## src/rtl/discrete_pkg.sv

```systemverilog
// Shared types, widths and coefficient helpers for the discrete analog-model stages.
package discrete_pkg;

    localparam int SAMPLE_W = 16;
    localparam int ACC_W    = 32;

    typedef enum logic [1:0] {
        IDLE,
        DIFF,
        MUL,
        ACC
    } rc_state_t;

    // Q16 smoothing coefficient for a first-order RC stage sampled at sample_rate:
    // round(65536 / (1 + R*C*fs)), with C given in picofarads, clamped to 1..65535.
    function automatic longint rc_alpha(input longint r, input longint c_pf,
                                        input longint sample_rate);
        longint den;
        longint alpha;
        den   = 64'sd1_000_000_000_000 + r * c_pf * sample_rate;
        alpha = (64'sd65_536_000_000_000_000 + den / 2) / den;
        if (alpha < 1) begin
            alpha = 1;
        end else if (alpha > 65535) begin
            alpha = 65535;
        end
        return alpha;
    endfunction

endpackage

```

## src/rtl/rc_lowpass_filter_if.sv

```systemverilog
// Sample-stream bundle between an audio source and the RC low-pass stage.
interface rc_lowpass_filter_if;
    import discrete_pkg::*;

    logic                audio_clk_en;
    logic [SAMPLE_W-1:0] in;
    logic [SAMPLE_W-1:0] out;
    logic                out_valid;
    logic                overrun;

    modport master (
        output audio_clk_en, in,
        input  out, out_valid, overrun
    );

    modport slave (
        input  audio_clk_en, in,
        output out, out_valid, overrun
    );

endinterface

```

## src/rtl/rc_lowpass_filter_serial_mult.sv

```systemverilog
// 16x16 unsigned shift-add multiplier: one partial product per clk, LSB first.
// done is high during the cycle whose closing edge adds the last partial product.
module serial_mult_16x16
    import discrete_pkg::*;
(
    input  logic                clk,
    input  logic                reset_n,
    input  logic                start,
    input  logic [SAMPLE_W-1:0] a,
    input  logic [SAMPLE_W-1:0] b,
    output logic                busy,
    output logic                done,
    output logic [ACC_W-1:0]    p
);

    logic [ACC_W-1:0]    a_sh;
    logic [SAMPLE_W-1:0] b_sh;
    logic [3:0]          bit_cnt;

    assign done = busy && (bit_cnt == 4'd15);

    // Load operands on start, then accumulate one shifted partial product per cycle.
    always_ff @(posedge clk) begin
        // NOTE: state registers use non-blocking assignments so every flop samples pre-edge values.
        if (!reset_n) begin
            busy    <= 1'b0;
            bit_cnt <= '0;
            p       <= '0;
            a_sh    <= '0;
            b_sh    <= '0;
        end else if (start) begin
            a_sh    <= ACC_W'(a);
            b_sh    <= b;
            p       <= '0;
            bit_cnt <= '0;
            busy    <= 1'b1;
        end else if (busy) begin
            if (b_sh[0]) begin
                p <= p + a_sh;
            end
            a_sh    <= a_sh << 1;
            b_sh    <= b_sh >> 1;
            bit_cnt <= bit_cnt + 4'd1;
            if (done) begin
                busy <= 1'b0;
            end
        end
    end

endmodule

```

## src/rtl/rc_lowpass_filter.sv

```systemverilog
// First-order RC low-pass: y += alpha*(x - y) once per audio sample, y held in 16.16.
module rc_lowpass_filter
    import discrete_pkg::*;
#(
    parameter int CLOCK_RATE  = 50000000,
    parameter int SAMPLE_RATE = 48000,
    parameter int R           = 10000,
    parameter int C_PF        = 33000
) (
    input  logic                clk,
    input  logic                reset_n,
    rc_lowpass_filter_if.slave  bus
);

    localparam longint ALPHA_L = rc_alpha(longint'(R), longint'(C_PF), longint'(SAMPLE_RATE));
    localparam logic [SAMPLE_W-1:0] ALPHA = ALPHA_L[SAMPLE_W-1:0];

    // One sample takes 19 clocks; leave margin so a strobe can never outrun the datapath.
    if (CLOCK_RATE / SAMPLE_RATE < 20) begin : g_rate_check
        $error("rc_lowpass_filter: CLOCK_RATE/SAMPLE_RATE must be at least 20");
    end

    rc_state_t           state;
    rc_state_t           state_nx;
    logic [SAMPLE_W-1:0] x_q;
    logic                sign_q;
    logic [ACC_W-1:0]    y_acc;
    logic                out_valid_q;
    logic                overrun_q;

    logic [SAMPLE_W:0]   diff;
    logic [SAMPLE_W-1:0] mag;
    logic                mult_start;
    logic                mult_busy;
    logic                mult_done;
    logic [ACC_W-1:0]    prod;
    logic [ACC_W:0]      acc_sum;
    logic [ACC_W:0]      acc_dif;
    logic [ACC_W-1:0]    acc_next;

    // Signed distance from the current output to the latched input, split into sign and magnitude.
    assign diff = {1'b0, x_q} - {1'b0, y_acc[ACC_W-1:SAMPLE_W]};
    assign mag  = diff[SAMPLE_W] ? SAMPLE_W'(~diff[SAMPLE_W-1:0] + 16'd1) : diff[SAMPLE_W-1:0];

    serial_mult_16x16 u_mult (
        .clk     (clk),
        .reset_n (reset_n),
        .start   (mult_start),
        .a       (mag),
        .b       (ALPHA),
        .busy    (mult_busy),
        .done    (mult_done),
        .p       (prod)
    );

    // Saturating update: the capacitor voltage clips at the rails instead of wrapping.
    always_comb begin
        acc_sum  = {1'b0, y_acc} + {1'b0, prod};
        acc_dif  = {1'b0, y_acc} - {1'b0, prod};
        acc_next = y_acc;
        if (sign_q) begin
            acc_next = acc_dif[ACC_W] ? '0 : acc_dif[ACC_W-1:0];
        end else begin
            acc_next = acc_sum[ACC_W] ? '1 : acc_sum[ACC_W-1:0];
        end
    end

    // Sequencer: IDLE -> DIFF -> MUL (16 cycles) -> ACC -> IDLE.
    always_comb begin
        // NOTE: defaults first so every path assigns every output and no latch is inferred.
        state_nx   = state;
        mult_start = 1'b0;
        unique case (state)
            IDLE: begin
                if (bus.audio_clk_en) begin
                    state_nx = DIFF;
                end
            end
            DIFF: begin
                mult_start = 1'b1;
                state_nx   = MUL;
            end
            MUL: begin
                if (mult_done) begin
                    state_nx = ACC;
                end else if (!mult_busy) begin
                    state_nx = IDLE;
                end
            end
            ACC: begin
                state_nx = IDLE;
            end
            default: begin
                state_nx = IDLE;
            end
        endcase
    end

    // State register, sample latch, accumulator and status flags.
    always_ff @(posedge clk) begin
        if (!reset_n) begin
            state       <= IDLE;
            x_q         <= '0;
            sign_q      <= 1'b0;
            y_acc       <= '0;
            out_valid_q <= 1'b0;
            overrun_q   <= 1'b0;
        end else begin
            state       <= state_nx;
            out_valid_q <= (state == ACC);
            if (bus.audio_clk_en) begin
                if (state == IDLE) begin
                    x_q <= bus.in;
                end else begin
                    overrun_q <= 1'b1;
                end
            end
            if (state == DIFF) begin
                sign_q <= diff[SAMPLE_W];
            end
            if (state == ACC) begin
                y_acc <= acc_next;
            end
        end
    end

    assign bus.out       = y_acc[ACC_W-1:SAMPLE_W];
    assign bus.out_valid = out_valid_q;
    assign bus.overrun   = overrun_q;

endmodule
```

## src/flat_wrapper.sv

```systemverilog
// flat-port wrapper written by rule: the top's interface ports become plain ports
module rc_lowpass_filter_flat import discrete_pkg::*;
#(
    parameter int CLOCK_RATE  = 50000000,
    parameter int SAMPLE_RATE = 48000,
    parameter int R           = 10000,
    parameter int C_PF        = 33000
)
  (clk, reset_n, bus_audio_clk_en, bus_in, bus_out, bus_out_valid, bus_overrun);
  rc_lowpass_filter_if bus_i ();
  input  logic clk;
  input  logic reset_n;
  input wire logic [$bits(bus_i.audio_clk_en)-1:0] bus_audio_clk_en;
  input wire logic [$bits(bus_i.in)-1:0] bus_in;
  output wire logic [$bits(bus_i.out)-1:0] bus_out;
  output wire logic [$bits(bus_i.out_valid)-1:0] bus_out_valid;
  output wire logic [$bits(bus_i.overrun)-1:0] bus_overrun;
  assign bus_i.audio_clk_en = bus_audio_clk_en;
  assign bus_i.in = bus_in;
  assign bus_out = bus_i.out;
  assign bus_out_valid = bus_i.out_valid;
  assign bus_overrun = bus_i.overrun;
  rc_lowpass_filter #(.CLOCK_RATE(CLOCK_RATE), .SAMPLE_RATE(SAMPLE_RATE), .R(R), .C_PF(C_PF)) u_core (.clk(clk), .reset_n(reset_n), .bus(bus_i));
endmodule
```

## config.mk

```make
export PLATFORM = asap7
export DESIGN_NAME = rc_lowpass_filter_flat
export DESIGN_NICKNAME = d
export VERILOG_FILES = /design/src/rtl/discrete_pkg.sv /design/src/rtl/rc_lowpass_filter_if.sv /design/src/rtl/rc_lowpass_filter_serial_mult.sv /design/src/rtl/rc_lowpass_filter.sv /design/src/flat_wrapper.sv
export SDC_FILE = /design/constraint.sdc
export NUM_CORES = 1
export LEC_CHECK = 0
export BUFFER_PORTS_ARGS = -buffer_cell BUFx2_ASAP7_75t_R
export CAP_MARGIN = 20
export CELL_PAD_IN_SITES_DETAIL_PLACEMENT = 0
export CELL_PAD_IN_SITES_GLOBAL_PLACEMENT = 1
export CORE_MARGIN = 2.5
export CORE_UTILIZATION = 50
export CORNER = TC
export CTS_BUF_LIST = BUFx4_ASAP7_75t_R BUFx8_ASAP7_75t_R
export CTS_CLUSTER_DIAMETER = 20
export CTS_CLUSTER_SIZE = 24
export DETAILED_ROUTE_END_ITERATION = 6
export PLACE_DENSITY_LB_ADDON = 0.2
export REMOVE_ABC_BUFFERS = 1
export SETUP_SLACK_MARGIN = 5.0
export SKIP_LAST_GASP = 1
export SLEW_MARGIN = 20
export SYNTH_ARGS = -nofsm -noshare
export SYNTH_HDL_FRONTEND = slang
export SYNTH_SLANG_ARGS = --single-unit
export TNS_END_PERCENT = 10
```

## constraint.sdc

```tcl
# times in ps, capacitances in fF
create_clock -name clk -period 997 [get_ports clk]
set_input_delay 299.1 -clock clk [delete_from_list [all_inputs] [get_ports clk]]
set_output_delay 299.1 -clock clk [all_outputs]
set_load 5 [all_outputs]
```

Word-level counts from Yosys, hierarchy flattened
Cells that the tools add are included.

Bits in registers: 134. Bits of input ports: 19. Output and inout bits: 18. Logic and storage cells: 52.

$add $sub $neg: 6. Equality and inequality tests: 6. Mux-type cells: 16. Bitwise logic cells: 3. Reduce and logical (&&, ||, !) cells: 8.

Operators with widths (count): $mux 32 (3); $mux 16 (3); $add 32x32->33 (1); $sub 32x32->33 (1); $add 32x32->32 (1); $mux 12 (2); $sub 16x16->17 (1); $add 16x1->16 const B (1); $not 16->16 (1); $pmux 2 s4 (1); $reduce_and 2->1 (4); $mux 2 (3); $add 4x1->4 const B (1); $eq 2x2->1 const B (2); $eq 4x4->1 const B (1); $mux 1 (4); $ne 3x2->1 const B (1); $eq 2x1->1 const B (1); $logic_not 2->1 (1); $ne 2x2->1 const B (1); $not 1->1 (2); $reduce_bool 2->1 (1); $reduce_or 2->1 (1); $logic_and 1x1->1 (1).

Logic depth before layout (Yosys ltp)
Depth after elaboration: 5. Gate-level depth with buffers: 16. Depth with buffers taken out: 14.

Cells and area by module
A second synthesis with hierarchy kept.

Cell total of the unflattened synthesis: 1771. Area, all modules: 211.220 sq um.

By module, submodules not included: rc_lowpass_filter (times used 1, cells each 976, area each 114.468 sq um, seq. area each 15.455 sq um); serial_mult_16x16 (times used 1, cells each 795, area each 96.753 sq um, seq. area each 24.786 sq um).

Least setup slack after synthesis
Ideal clock, no wire load.

Path type: register to register. Start point: reg u_core.y_acc[16]. End point: reg u_core.u_mult.a_sh[15]. Library setup time: 20.5 ps. Arrival time: 485.7 ps. Data required time: 976.5 ps. Slack: 490.9 ps. Stages on the path, launching flop included: 16. Buffers on the path: 1. Clock period less this slack: 506.1 ps. Cell sequence: DFFHQNx1 -> BUFx3 -> INVx1 -> NAND2x1 -> FAx1 -> INVx1 -> MAJx2 -> OA211x2 -> AOI21x1 -> XNOR2x2 -> OR4x1 -> OR5x1 -> OR4x1 -> OA21x2 -> XNOR2x1 -> AO32x1.

Cells in the longest elaborated chain, start to end: 5.

RTL lines: start, declared (line rc_lowpass_filter.sv:27) `logic [ACC_W-1:0] y_acc;`; start signal, assigned (line rc_lowpass_filter.sv:122) `y_acc <= acc_next;`; $sub 16x16->17 (*) (line rc_lowpass_filter.sv:42) `assign diff = {1'b0, x_q} - {1'b0, y_acc[ACC_W-1:SAMPLE_W]};`; $not 16->16 (line rc_lowpass_filter.sv:43) `assign mag = diff[SAMPLE_W] ? SAMPLE_W'(~diff[SAMPLE_W-1:0] + 16'd1) : diff[SAMPLE_W-1:0];`; $add 16x1->16 (line rc_lowpass_filter.sv:43); $mux 16 (*) (line rc_lowpass_filter.sv:43); $mux 16 (*) (line rc_lowpass_filter_serial_mult.sv:31) `end else if (start) begin`; end signal, assigned (line rc_lowpass_filter_serial_mult.sv:32) `a_sh <= ACC_W'(a);`; end signal, assigned (line rc_lowpass_filter_serial_mult.sv:41) `a_sh <= a_sh << 1;`; end, declared (line rc_lowpass_filter_serial_mult.sv:16) `logic [ACC_W-1:0] a_sh;`.

Mark *: on every way between the ends. The rest lies on a longest branch, timed or not. A chain may end at the register's enable or synchronous reset.

Worst setup path after layout
Start point: reg u_core.y_acc[16]. End point: reg u_core.u_mult.a_sh[8].

Same word-level chain as after synthesis.

==> results.sh <==
export IMPL_setup_viol=0
export IMPL_htreeDepth=4
export IMPL_cts_tree="done"
export IMPL_worstSetupPathType="reg -> reg"
export IMPL_synthCells=1492
export IMPL_mostFrequentLayoutCell="DFFHQNx1"
export IMPL_min_period_ps=574
export IMPL_cts_path_max_buffers=2
export IMPL_io_pins=37
export IMPL_outcome="finished clean"
export IMPL_cp_arrival_ps=650
export IMPL_layout_common_cells="DFFHQNx1, XNOR2x2, NAND2x1"
export IMPL_clk_pin_slew_ps=18
export IMPL_clkPwrFrac_pct=30.2
export IMPL_seqPwrFrac_pct=39.8
export IMPL_drt_iter0_markers=329
export IMPL_crit_path_max_incr_delay_ps=84
export IMPL_synth_top_area_share_pct=21.3
export IMPL_vias=12918
export IMPL_worst_slew_pin_slew_ps=242
export IMPL_die_w_um=24.2
export IMPL_power_total_mw=0.466
export IMPL_cts_made_buffers=17
export IMPL_rows=70
export IMPL_numPortBuffers=36
export IMPL_ctsResizeCount=0
export IMPL_yosysSeqAreaShare_pct=21.3
export IMPL_drive_gt1_share_pct=51.4
export IMPL_ir_worst_vdd_v=0.00112
export IMPL_holdBufCountCts=0
export IMPL_grt_overflow=0
export IMPL_synthFlopType="DFFHQNx1"
export IMPL_vias_per_cell=8.21
export IMPL_fin_cells=1574
export IMPL_design_core_area_sq_um=361
export IMPL_grt_pass1_vias=11564
export IMPL_start_util_pct=50.9
export IMPL_postCtsSetupRepairBufs=0
export IMPL_wl_per_cell_um=2.57
export IMPL_utilization_pct=51.5
export IMPL_dr_pass1_iters=4
export IMPL_fmax_mhz=1740
export IMPL_synthDistinctLibCells=40
export IMPL_path_cells="INVx1 -> NAND2x1 -> FAx1 -> INVx1 -> MAJx2 -> OA211x2 -> OA21x2 -> AO21x1 -> MAJx2 -> AO221x1 -> NAND2x1 -> OA21x2 -> XNOR2x2 -> AO32x1"
export IMPL_end_kind="flop"
export IMPL_root_buffer="BUFx4"
export IMPL_place_inst=1542
export IMPL_netlist_area_sq_um=184
export IMPL_grt_pass1_wl_mm=6.14
export IMPL_final_nets=1444
export IMPL_fin_hold_ws_ps=66.9
export IMPL_skew_ps=6.66
export IMPL_die_h_um=24.2
export IMPL_drv_cap=0
export IMPL_start_kind="flop"
export IMPL_cp_max_fo=15
export IMPL_yosys_warnings=1
export IMPL_fin_tns_setup_ps=0
export IMPL_grt_util_all_layers_pct=8.15
export IMPL_cpMaxStageDelayCell="DFFHQNx1"
export IMPL_wl_mm=4.05
export IMPL_fin_crit_sh_pct=57.6
export IMPL_hpwl_mm=3.02
export IMPL_min_path_type="reg -> reg"
export IMPL_hold_viol_final=0
export IMPL_drc=0
export IMPL_yosysTopAreaCell="DFFHQNx1"
export IMPL_slew_viol_final=0
export IMPL_p_per_area_nw_per_um2=2500
export IMPL_relSlewSlack_pct=24.3
export IMPL_syn_avg_cell_area_sq_um=0.123
export IMPL_gp_congestion=0.600
export IMPL_diodes=0
export IMPL_die_area_sq_um=584
export IMPL_swShare_pct=32.1
export IMPL_async_flop_share_pct=0
export IMPL_p_int_mw=0.316
export IMPL_rsz0062_at_grt="no"
export IMPL_grt_start_max_net_pins=68
export IMPL_p_switching_mw=0.149
export IMPL_critPathBufInv=2
export IMPL_numClockSinks=134
export IMPL_synth_area_leaders="DFFHQNx1, XNOR2x2, MAJx2, XOR2x2, OA211x2"
export IMPL_clock_latency_ps=84
export IMPL_area_growth_pct=1.28
export IMPL_ys_seq_elements=134
export IMPL_path_delay_family="compound AO/OA/AOI/OAI gates"
export IMPL_p_leak_nw=192
export IMPL_required_ps=1072
export IMPL_detail_route_antenna_nets=0
export IMPL_power_frac_comb_pct=29.9
==> logic make-up (layout without fill, tap and decap cells) <==
logic type | after synthesis | after routing | share of synthesized area [%]
adders and majority gates | 90 | 90 | 6.58
buffers and inverters | 221 | 163 | 7.50
and+or+nand+nor | 453 | 453 | 21.8
DFF | 134 | 134 | 21.3
xor gates and xnor gates | 204 | 204 | 17.8
AOI/OAI and AO/OA | 390 | 390 | 25.1
==> worst min-delay path, stage by stage, from the launching register on <==
cell	delay [ps]
DFFHQNx1	51
AO21x1	22
AOI21x1	9
==> state kept, by name, summed over array words and instances, names as in the netlist <==
| signal | count |
|---|---|
| u_core.bus.overrun | 1 |
| u_core.state | 2 |
| u_core.y_acc | 32 |
| u_core.u_mult.a_sh | 32 |
| u_core.u_mult.b_sh | 12 |
| u_core.x_q | 16 |
| u_core.u_mult.p | 32 |
| u_core.sign_q | 1 |
| u_core.bus.out_valid | 1 |
| u_core.u_mult.bit_cnt | 4 |
| u_core.u_mult.busy | 1 |
==> area by class of cell <==
class / count / area, sq um
clock buffers: 19 / 3.18
repair buffers: 43 / 3.35
clock inverters: 13 / 1.62
multi-input cells: 1137 / 131
well taps: 140 / 4.08
inverters: 88 / 3.91
fillers: 1878 / 175
flip-flops and latches: 134 / 39.1
==> final timing paths <==
path,slack (ps),cells past startpoint,from,endpoint
worst max-delay path,423,14,u_core.y_acc[16]$_SDFFE_PN0P_,u_core.u_mult.a_sh[8]$_SDFFE_PN0P_
worst min-delay path,67,2,u_core.u_mult.b_sh[5]$_SDFFE_PN0P_,u_core.u_mult.b_sh[4]$_SDFFE_PN0P_
worst max register to register,423,14,u_core.y_acc[16]$_SDFFE_PN0P_,u_core.u_mult.a_sh[8]$_SDFFE_PN0P_
worst min register to register,67,2,u_core.u_mult.b_sh[5]$_SDFFE_PN0P_,u_core.u_mult.b_sh[4]$_SDFFE_PN0P_
==> synthesized netlist by cell type, types with 8 or more instances <==
library cell / instances
AO22x1: 12
AO221x1: 32
NOR2x1: 20
NAND2x1: 121
MAJx2: 86
OAI21x1: 41
OR2x2: 77
INVx1: 86
DFFHQNx1: 134
OA22x2: 8
XOR2x2: 70
BUFx3: 10
OR4x1: 19
OA21x2: 85
OA211x2: 91
XNOR2x2: 130
AOI21x1: 12
AO32x1: 15
AO21x1: 66
AND3x1: 57
BUFx2: 121
OR3x1: 65
AND2x2: 87
==> through the flow <==
step                worst slack [ps]  area (sq um)
floorplan                        447           174
global placement                 438           181
detailed placement               433           181
CTS                              425           186
global route                     399           186
finish                           423           186
==> power by group through the flow <==
stage | clock, mW | combinational, mW | sequential, mW
floorplan | 0 | 0.122 | 0.191
global placement | 0 | 0.138 | 0.192
detailed placement | 0 | 0.139 | 0.191
CTS | 0.142 | 0.139 | 0.186
global route | 0.148 | 0.145 | 0.186
finish | 0.141 | 0.139 | 0.186
==> layer usage <==
| layer | wire [um] | global-route usage [%] | part of all wire [%] |
|---|---|---|---|
| M7 | 0 | 0 | 0 |
| M5 | 71 | 1.44 | 1.8 |
| M3 | 1900 | 15.8 | 47 |
| M2 | 1770 | 19.9 | 44 |
| M6 | 0 | 0 | 0 |
| M4 | 304 | 2.23 | 7.5 |
(Power assumes the default switching activity.)
